### src/rtl/jtcps1_gfx_req_if.sv
// Bus between the graphics request block, its four layer clients, the
// CPS-1 ROM mapper and the SDRAM graphics slot.
interface jtcps1_gfx_req_if;
  // Client side
  logic [3:0]  req;
  logic [19:0] obj_addr;
  logic [19:0] scr1_addr;
  logic [19:0] scr2_addr;
  logic [19:0] scr3_addr;
  logic [3:0]  ok;
  logic [31:0] data;
  // Mapper side
  logic        map_enable;
  logic [2:0]  map_layer;
  logic [9:0]  map_cin;
  logic [3:0]  map_offset;
  logic [3:0]  map_mask;
  logic        map_unmapped;
  // SDRAM side
  logic        rom_cs;
  logic [19:0] rom_addr;
  logic        rom_ok;
  logic [31:0] rom_data;

  // The request block itself
  modport master (
    input  req, obj_addr, scr1_addr, scr2_addr, scr3_addr,
    input  map_offset, map_mask, map_unmapped,
    input  rom_ok, rom_data,
    output ok, data,
    output map_enable, map_layer, map_cin,
    output rom_cs, rom_addr
  );

  // Clients, mapper and SDRAM as seen from outside
  modport slave (
    output req, obj_addr, scr1_addr, scr2_addr, scr3_addr,
    output map_offset, map_mask, map_unmapped,
    output rom_ok, rom_data,
    input  ok, data,
    input  map_enable, map_layer, map_cin,
    input  rom_cs, rom_addr
  );
endinterface

### src/rtl/jtcps1_gfx_req.sv
// CPS-1 graphics ROM request initiator: round-robin arbitration of the four
// tile clients, one mapper lookup per request, then a single SDRAM word fetch.
// Unmapped codes skip the ROM and return an all-transparent word.
module jtcps1_gfx_req (
  input  logic              clk,
  input  logic              rst,
  jtcps1_gfx_req_if.master  bus
);

  localparam logic [1:0] IDLE = 2'd0;
  localparam logic [1:0] MAP  = 2'd1;
  localparam logic [1:0] CALC = 2'd2;
  localparam logic [1:0] ROM  = 2'd3;

  logic [1:0]  state_q,    state_d;
  logic [1:0]  prio_q,     prio_d;     // client searched first
  logic [1:0]  winner_q,   winner_d;
  logic [19:0] addr_q,     addr_d;     // address latched at grant
  logic        guard_q,    guard_d;    // first rom_cs cycle: ignore rom_ok
  logic [3:0]  ok_q,       ok_d;
  logic [31:0] data_q,     data_d;
  logic        map_en_q,   map_en_d;
  logic [2:0]  layer_q,    layer_d;
  logic [9:0]  cin_q,      cin_d;
  logic        rom_cs_q,   rom_cs_d;
  logic [19:0] rom_addr_q, rom_addr_d;

  logic [3:0]  pending;
  logic        grant_vld;
  logic [1:0]  grant_idx;
  logic [19:0] grant_addr;

  // Round-robin pick: a client completing this cycle is not eligible.
  always_comb begin
    pending   = bus.req & ~ok_q;
    grant_vld = 1'b0;
    grant_idx = prio_q;
    // Walk from lowest to highest priority so the last hit wins.
    for (int i = 3; i >= 0; i--) begin
      if (pending[prio_q + 2'(i)]) begin
        grant_vld = 1'b1;
        grant_idx = prio_q + 2'(i);
      end
    end
    case (grant_idx)
      2'd0:    grant_addr = bus.obj_addr;
      2'd1:    grant_addr = bus.scr1_addr;
      2'd2:    grant_addr = bus.scr2_addr;
      default: grant_addr = bus.scr3_addr;
    endcase
  end

  // Next-state logic for the request sequencer.
  always_comb begin
    // NOTE: every _d starts from its _q so no branch can leave one unassigned and infer a latch.
    state_d    = state_q;
    prio_d     = prio_q;
    winner_d   = winner_q;
    addr_d     = addr_q;
    guard_d    = guard_q;
    ok_d       = 4'b0000;
    data_d     = data_q;
    map_en_d   = 1'b0;
    layer_d    = layer_q;
    cin_d      = cin_q;
    rom_cs_d   = rom_cs_q;
    rom_addr_d = rom_addr_q;
    case (state_q)
      IDLE: begin
        if (grant_vld) begin
          winner_d = grant_idx;
          addr_d   = grant_addr;
          map_en_d = 1'b1;
          layer_d  = {1'b0, grant_idx};
          cin_d    = grant_addr[19:10];
          state_d  = MAP;
        end
      end
      MAP: begin
        // Mapper registers its bank at the end of this cycle.
        state_d = CALC;
      end
      CALC: begin
        if (bus.map_unmapped) begin
          data_d  = 32'hFFFF_FFFF;
          ok_d    = 4'b0001 << winner_q;
          prio_d  = winner_q + 2'd1;
          state_d = IDLE;
        end else begin
          rom_addr_d = {(addr_q[19:16] & bus.map_mask) | bus.map_offset, addr_q[15:0]};
          rom_cs_d   = 1'b1;
          guard_d    = 1'b1;
          state_d    = ROM;
        end
      end
      default: begin  // ROM
        if (guard_q) begin
          // A rom_ok here may belong to the previous SDRAM access.
          guard_d = 1'b0;
        end else if (bus.rom_ok) begin
          data_d   = bus.rom_data;
          rom_cs_d = 1'b0;
          ok_d     = 4'b0001 << winner_q;
          prio_d   = winner_q + 2'd1;
          state_d  = IDLE;
        end
      end
    endcase
  end

  // State registers; reset abandons any in-flight fetch.
  always_ff @(posedge clk or posedge rst) begin
    if (rst) begin
      state_q    <= IDLE;
      prio_q     <= 2'd0;
      winner_q   <= 2'd0;
      addr_q     <= 20'd0;
      guard_q    <= 1'b0;
      ok_q       <= 4'b0000;
      data_q     <= 32'd0;
      map_en_q   <= 1'b0;
      layer_q    <= 3'd0;
      cin_q      <= 10'd0;
      rom_cs_q   <= 1'b0;
      rom_addr_q <= 20'd0;
    end else begin
      // NOTE: non-blocking so every register updates from pre-edge values.
      state_q    <= state_d;
      prio_q     <= prio_d;
      winner_q   <= winner_d;
      addr_q     <= addr_d;
      guard_q    <= guard_d;
      ok_q       <= ok_d;
      data_q     <= data_d;
      map_en_q   <= map_en_d;
      layer_q    <= layer_d;
      cin_q      <= cin_d;
      rom_cs_q   <= rom_cs_d;
      rom_addr_q <= rom_addr_d;
    end
  end

  assign bus.ok         = ok_q;
  assign bus.data       = data_q;
  assign bus.map_enable = map_en_q;
  assign bus.map_layer  = layer_q;
  assign bus.map_cin    = cin_q;
  assign bus.rom_cs     = rom_cs_q;
  assign bus.rom_addr   = rom_addr_q;

endmodule

### src/flat_wrapper.sv
// flat-port wrapper written by rule: the top's interface ports become plain ports
module jtcps1_gfx_req_flat 
  (clk, rst, bus_req, bus_obj_addr, bus_scr1_addr, bus_scr2_addr, bus_scr3_addr, bus_map_offset, bus_map_mask, bus_map_unmapped, bus_rom_ok, bus_rom_data, bus_ok, bus_data, bus_map_enable, bus_map_layer, bus_map_cin, bus_rom_cs, bus_rom_addr);
  jtcps1_gfx_req_if bus_i ();
  input  logic clk;
  input  logic rst;
  input wire logic [$bits(bus_i.req)-1:0] bus_req;
  input wire logic [$bits(bus_i.obj_addr)-1:0] bus_obj_addr;
  input wire logic [$bits(bus_i.scr1_addr)-1:0] bus_scr1_addr;
  input wire logic [$bits(bus_i.scr2_addr)-1:0] bus_scr2_addr;
  input wire logic [$bits(bus_i.scr3_addr)-1:0] bus_scr3_addr;
  input wire logic [$bits(bus_i.map_offset)-1:0] bus_map_offset;
  input wire logic [$bits(bus_i.map_mask)-1:0] bus_map_mask;
  input wire logic [$bits(bus_i.map_unmapped)-1:0] bus_map_unmapped;
  input wire logic [$bits(bus_i.rom_ok)-1:0] bus_rom_ok;
  input wire logic [$bits(bus_i.rom_data)-1:0] bus_rom_data;
  output wire logic [$bits(bus_i.ok)-1:0] bus_ok;
  output wire logic [$bits(bus_i.data)-1:0] bus_data;
  output wire logic [$bits(bus_i.map_enable)-1:0] bus_map_enable;
  output wire logic [$bits(bus_i.map_layer)-1:0] bus_map_layer;
  output wire logic [$bits(bus_i.map_cin)-1:0] bus_map_cin;
  output wire logic [$bits(bus_i.rom_cs)-1:0] bus_rom_cs;
  output wire logic [$bits(bus_i.rom_addr)-1:0] bus_rom_addr;
  assign bus_i.req = bus_req;
  assign bus_i.obj_addr = bus_obj_addr;
  assign bus_i.scr1_addr = bus_scr1_addr;
  assign bus_i.scr2_addr = bus_scr2_addr;
  assign bus_i.scr3_addr = bus_scr3_addr;
  assign bus_i.map_offset = bus_map_offset;
  assign bus_i.map_mask = bus_map_mask;
  assign bus_i.map_unmapped = bus_map_unmapped;
  assign bus_i.rom_ok = bus_rom_ok;
  assign bus_i.rom_data = bus_rom_data;
  assign bus_ok = bus_i.ok;
  assign bus_data = bus_i.data;
  assign bus_map_enable = bus_i.map_enable;
  assign bus_map_layer = bus_i.map_layer;
  assign bus_map_cin = bus_i.map_cin;
  assign bus_rom_cs = bus_i.rom_cs;
  assign bus_rom_addr = bus_i.rom_addr;
  jtcps1_gfx_req u_core (.clk(clk), .rst(rst), .bus(bus_i));
endmodule
### config.mk
export PLATFORM = asap7
export DESIGN_NAME = jtcps1_gfx_req_flat
export DESIGN_NICKNAME = d
export VERILOG_FILES = /design/src/rtl/jtcps1_gfx_req_if.sv /design/src/rtl/jtcps1_gfx_req.sv /design/src/flat_wrapper.sv
export SDC_FILE = /design/constraint.sdc
export NUM_CORES = 1
export LEC_CHECK = 0
export ABC_AREA = 1
export BUFFER_PORTS_ARGS = -buffer_cell BUFx2_ASAP7_75t_R
export CAP_MARGIN = 10
export CORE_ASPECT_RATIO = 1.4
export CORE_MARGIN = 3
export CORE_UTILIZATION = 56
export CORNER = TC
export DETAILED_ROUTE_END_ITERATION = 16
export HOLD_SLACK_MARGIN = 6.0
export PLACE_DENSITY_LB_ADDON = 0.15
export SETUP_SLACK_MARGIN = 15.0
export SLEW_MARGIN = 40
export SYNTH_ARGS = -nofsm -noshare
export SYNTH_HDL_FRONTEND = slang
export SYNTH_SLANG_ARGS = --single-unit
### constraint.sdc
# times in ps, capacitances in fF
create_clock -name clk -period 930 [get_ports clk]
set_clock_uncertainty 10 [all_clocks]
set_input_delay 0 -clock clk [delete_from_list [all_inputs] [get_ports clk]]
set_output_delay 0 -clock clk [all_outputs]
set_load 0.5 [all_outputs]
==> out/metrics.cfg, run 1 <==
[status]
status = finished clean

[yosys]
yosys_register_bits = 85
synth_top_area_share_pct = 43.3
synth_async_sr_flop_share_pct = 100
synthCells = 556
syn_area_um2 = 74.5
ys.flop_type = DFFASRHQNx1
yosysSeqAreaShare_pct = 43.3
yosysTopAreaCell = DFFASRHQNx1
synth.distinct_cells = 31
yosysWarnings = 1
syn_area_per_cell_um2 = 0.134
yosys-top-cells-area = DFFASRHQNx1, NOR2x1, AOI21x1, INVx1, OA22x2
yosysMostFrequentCell = INVx1
yosys-top-cells-count = INVx1, DFFASRHQNx1, NOR2x1, AOI21x1, NAND2x1

[sta]
min_period_ps = 627
tns_ps = 0
fmax_mhz = 1600
hold_violations = 0
relSlewSlack_pct = 42.4
drv_slew = 0
fin_ws_ps = 303
setup_viol = 0
worstMarginPinSlew_ps = 184
period_share_pct = 67.4
whs_ps = 11.7
rsz0062_at_grt = false

[final_layout]
utilization_pct = 92.4
synthToLayoutAreaGrowth_pct = 59.4
regArea_um2 = 32.2
num_antenna_cells = 0
drive_gt1_share_pct = 53.4
nNetsFinal = 1267
fill_cells = 329
multi_input_area_um2 = 33.8

[clock_tree]
clock-sinks = 85
cts_root_buf = BUFx4
clockBufferDepth = 2
insertion_delay_ps = 65
cts_max_level = 3
numCtsBuffers = 9
cts_setup_buffers = 0
path_clk_slew_ps = 28
tritoncts = built

[pwr]
ir_worst_vdd_v = 0.00396
p_per_area_nw_per_um2 = 8260
total_leakage_power_nw = 88.4

[critical_path]
cp_data_required_time_ps = 969
reg2reg_depth = 15
cpMostUsedCell = AOI21x1
worst_ep_arrival_time_ps = 666
path_max_fanout = 16
criticalPathCategory = register to register
cp_top_family = compound AO/OA/AOI/OAI gates
startpoint = u_core.prio_q[0]
timing.rr.end = u_core.addr_q[3]
reg2reg_slack_ps = 303
crit_buf_inv = 5
worstSetupStartpointType = register
cp_cell_sequence = INVx4 > NAND3x1 > AOI21x1 > NOR2x1 > OAI21x1 > AOI21x1 > INVx3 > AOI21x1 > NAND2x1 > NAND2x1 > NOR2x1 > BUFx2 > AOI21x1 > BUFx2 > BUFx2
crit_path_max_incr_delay_ps = 138
r2r-start = u_core.prio_q[0]
worst_setup_path_end_kind = register
cpMaxStageDelayCell = DFFASRHQNx1

[hold_path]
hp-class = primary input to register
hold_path_depth = 8
holdPathEnd = u_core.bus.map_cin[5]
min_from = bus_obj_addr[15]

[floorplan]
die_x_um = 15.7
die_area_um2 = 309
initial_utilization_pct = 57.9
core-area_um2 = 129
row_count = 49
die-height_um = 19.6
io_pins = 199

[flow_run]
cap_viol_max_count = 0

[routing]
viasPerCell = 6.38
drt_iter0_markers = 138
drc = 0
drtPass1Iterations = 4
num_vias = 7918
wl_per_cell_um = 2.47
wl_mm = 3.06
ant_nets = 0

[global_route]
grt_max_degree = 86
grt_pass1_wl_mm = 3.57
grt_pass1_vias = 6573
track_usage_pct = 9.09
grt.overflow.total = 0

[placement]
dpl.hpwl_mm = 1.70
place_ws_ps = 388
io_buffer_count = 197
gp_congestion = 0.551

what timing repair did:
| item | CTS | global route |
|---|---|---|
| gates resized for setup | 0 | 0 |
| hold buffers | 188 | 130 |
| hold endpoints to repair | 150 | 105 |
registers in the layout, summed over array words and instances, names as in the netlist:
register,count
u_core.prio_q,2
u_core.state_q,2
u_core.bus.map_enable,1
u_core.guard_q,1
u_core.winner_q,2
u_core.bus.rom_cs,1
u_core.bus.map_cin,10
u_core.bus.data,32
u_core.bus.ok,4
u_core.bus.rom_addr,20
u_core.addr_q,10
cell families (layout without fill, tap and decap cells):
group,count (synthesis),after routing,share of synthesized area (%)
xor+xnor,2,2,0.431
flops,85,85,43.3
compound gates,129,129,20.3
buf+inv,155,659,11.3
simple gates,183,183,24.5
other cells,2,86,0.117
placed cells by master (no fill, tap or decap):
master	Yosys	routed
AND2x2	23	23
AND3x1	11	11
AND4x1	8	8
AO21x1	29	29
AO221x1	1	1
AOI21x1	51	51
BUFx16f	0	2
BUFx2	29	516
BUFx3	2	1
BUFx4	0	10
BUFx4f	1	2
BUFx6f	3	3
CKINVDCx6p67	0	1
DFFASRHQNx1	85	85
INVx1	114	112
INVx2	3	5
INVx3	1	3
INVx4	1	3
INVx6	0	1
NAND2x1	36	36
NAND3x1	10	10
NAND3x2	2	2
NOR2x1	76	76
NOR2x2	1	1
NOR3x1	13	13
OA21x2	3	3
OA22x2	33	33
OAI21x1	12	12
OR3x1	2	2
OR4x1	1	1
TIEHIx1	1	85
TIELOx1	1	1
XNOR2x2	1	1
XOR2x2	1	1
per-stage QoR:
step                cells  instance area, um^2  total power, mW
floorplan             640                 78.2            0.637
global placement      901                 92.5            0.703
detailed placement    906                 93.2            0.719
CTS                  1110                  109            0.859
global route         1242                  119             1.01
finish               1242                  119            0.981
how the worst max path moves through the flow:
| stage | endpoint | slack, ps | depth (start not counted) |
|---|---|---|---|
| final | u_core.addr_q[3] | 303 | 15 |
| after global placement | u_core.bus.map_cin[5] | 403 | 12 |
| after CTS | u_core.addr_q[4] | 369 | 13 |
| after global routing | u_core.addr_q[3] | 293 | 15 |
| after floorplan | u_core.addr_q[1] | 557 | 14 |
| after detailed placement | u_core.addr_q[4] | 388 | 12 |
where the power goes:
part           switching [mW]  internal [mW]
clock network          0.0416         0.0223
registers              0.0365          0.189
logic                   0.370          0.322
cell type report:
class,instances,share of cell area [%]
inverters,119,4.51
clock buffers,10,0.835
well taps,98,2.41
flip-flops and latches,85,27.1
repair buffers,524,32.9
multi-input cells,314,28.4
clock inverters,6,0.663
tie cells,86,3.17
worst register-to-register path: stages (launching register included):
cell         delay (ps)
DFFASRHQNx1         138
INVx4                47
NAND3x1              34
AOI21x1              19
NOR2x1               18
OAI21x1              14
AOI21x1              59
INVx3                34
AOI21x1              91
NAND2x1              30
NAND2x1              25
NOR2x1               15
BUFx2                24
AOI21x1              16
BUFx2                21
BUFx2                17
per-layer routing:
| metal | vias up | share of wire [%] | routed length, um | global-route usage (%) |
|---|---|---|---|---|
| M7 | - | 0 | 0 | 0 |
| M5 | 0 | 5.8 | 177 | 3.81 |
| M1 | 2813 | - | - | - |
| M2 | 4111 | 26 | 790 | 16.9 |
| M4 | 133 | 17 | 527 | 6.18 |
| M3 | 861 | 51 | 1570 | 17.8 |
| M6 | 0 | 0 | 0 | 0 |
Note: power is estimated with default switching activity, not from simulation.
==> run 2, diff against run 1 <==
CORE_UTILIZATION = 47   (was 56)
clock period = 543 ps   (was 930 ps; I/O delays follow)
==> run 2 against run 1 <==
Wire length fell by 1.6%; combinational power rose by 55%; cell count rose by 7.5%; utilization fell by 12 points; die area rose by 12%; largest power group unchanged; sequential share of layout area fell by 1.3 points; final area rose by 4.9%; critical path depth fell by 2; flip-flop and latch count did not move; sequential power rose by 68%; first-iteration DRC count rose by 31%.
==> out/metrics.cfg, run 2 (synthesis results as in run 1) <==
[sta]
drv_slew = 0
period_share_pct = 98.2
setup_viol = 0
min_period_ps = 533
relSlewSlack_pct = 45.1
fmax_mhz = 1880
hold_violations = 0
worstMarginPinSlew_ps = 176
whs_ps = 10.5

[critical_path]
r2r-start = u_core.prio_q[0]
timing.rr.end = u_core.addr_q[4]
reg2reg_depth = 13
worst_ep_arrival_time_ps = 584
worstSetupStartpointType = register
path_max_fanout = 13
reg2reg_slack_ps = 10
worst_setup_path_end_kind = register
cp_data_required_time_ps = 593
criticalPathCategory = register to register

[placement]
gp_congestion = 0.543
dpl.hpwl_mm = 1.73
placed_cell_area_um2 = 93.4
io_buffer_count = 197

[global_route]
track_usage_pct = 7.57
grt_pass1_vias = 6451
grt_max_degree = 53
grt_pass1_wl_mm = 3.37
grt.overflow.total = 0

[pwr]
total_leakage_power_nw = 93.8
p_per_area_nw_per_um2 = 12500
ir_worst_vdd_v = 0.00628

[final_layout]
synthToLayoutAreaGrowth_pct = 67.3
layout_commonest_cell = BUFx2
nNetsFinal = 1351
num_antenna_cells = 0
utilization_pct = 80.8
final_cell_mix = BUFx2, INVx1, DFFASRHQNx1, TIEHIx1, NOR2x1
design_area_um2 = 125
drive_gt1_share_pct = 56.6
largest_reg_flops = 32
fill_cells = 632

[routing]
drc = 0
ant_nets = 0
num_vias = 8051
wl_per_cell_um = 2.26
drtPass1Iterations = 4
wl_mm = 3.01
viasPerCell = 6.03
drt_iter0_markers = 181

[floorplan]
io_pins = 199
die_area_um2 = 348
row_count = 54
initial_utilization_pct = 48.3
die_x_um = 16.6
die-height_um = 20.9
core-area_um2 = 154

[hold_path]
hold_path_depth = 6
hp-class = primary input to register
min_from = bus_rom_ok
holdPathEnd = u_core.bus.ok[3]

[clock_tree]
numCtsBuffers = 9
cts_setup_buffers = 0
clockBufferDepth = 2
clock-sinks = 85
cts_root_buf = BUFx4
path_clk_slew_ps = 28
insertion_delay_ps = 66
cts_max_level = 3
tritoncts = built

[status]
status = finished clean

[flow_run]
cap_viol_max_count = 0

[run 2: cell types whose count changed in the layout (fill, tap and decap cells not counted), sizes merged]
cell	previous run	this run
BUF	534	621
CKINVDC	1	0
INV	124	121
[run 2: what timing repair did]
item / CTS / global route
endpoints found under the setup margin: 0 / 2
resized for setup: 0 / 1
hold buffers: 187 / 216
hold endpoints to repair: 121 / 56
[run 2: stage by stage]
stage / power, mW / setup TNS, ps / cells / setup WS (ps)
global route: 1.61 / -2.34 / 1335 / -2.34
floorplan: 1.09 / 0 / 640 / 170
finish: 1.56 / 0 / 1335 / 9.96
CTS: 1.45 / 0 / 1119 / 34.8
global placement: 1.22 / 0 / 915 / 73.2
detailed placement: 1.23 / 0 / 917 / 58.4
[run 2: worst max path at each step]
stage | startpoint | endpoint | slack [ps] | cells past startpoint
global placement | u_core.prio_q[0] | u_core.addr_q[6] | 73 | 10
CTS | u_core.prio_q[0] | u_core.addr_q[2] | 35 | 12
global route | u_core.prio_q[0] | u_core.addr_q[4] | -2 | 13
floorplan | u_core.prio_q[0] | u_core.addr_q[1] | 170 | 14
finish | u_core.prio_q[0] | u_core.addr_q[4] | 10 | 13
detailed placement | u_core.prio_q[0] | u_core.addr_q[8] | 58 | 11
[run 2: area by class of cell]
cell class              count  area (um^2)  area share [%]
tie cells                  86         3.76            3.02
repair buffers            608         44.5            35.7
clock inverters             2        0.204           0.164
well taps                 108         3.15            2.53
multi-input cells         314         33.9            27.2
flip-flops and latches     85         32.2            25.9
clock buffers              13         1.52            1.22
inverters                 119         5.37            4.30
[run 2: per-layer routing]
layer	wire (um)	GRT usage, %
M2	874	14.7
M3	1470	14.1
M4	411	4.89
M5	236	3.67
M6	0	0
M7	16	0
[run 2: power breakdown]
part | total [mW] | leakage [nW] | switching, mW | internal, mW
sequential | 0.380 | 15.9 | 0.0558 | 0.324
clock | 0.114 | 2.11 | 0.0618 | 0.0522
combinational | 1.07 | 75.8 | 0.597 | 0.470
[run 2: critical path, stage by stage, from the launching register on]
cell	delay, ps
DFFASRHQNx1	106
INVx4	44
NOR2x1	27
OA21x2	33
NOR2x2	20
INVx2	15
OAI21x1	61
AOI21x1	84
NAND2x1	38
BUFx2	27
NAND2x1	10
NOR2x1	14
AOI21x1	11
BUFx2	19
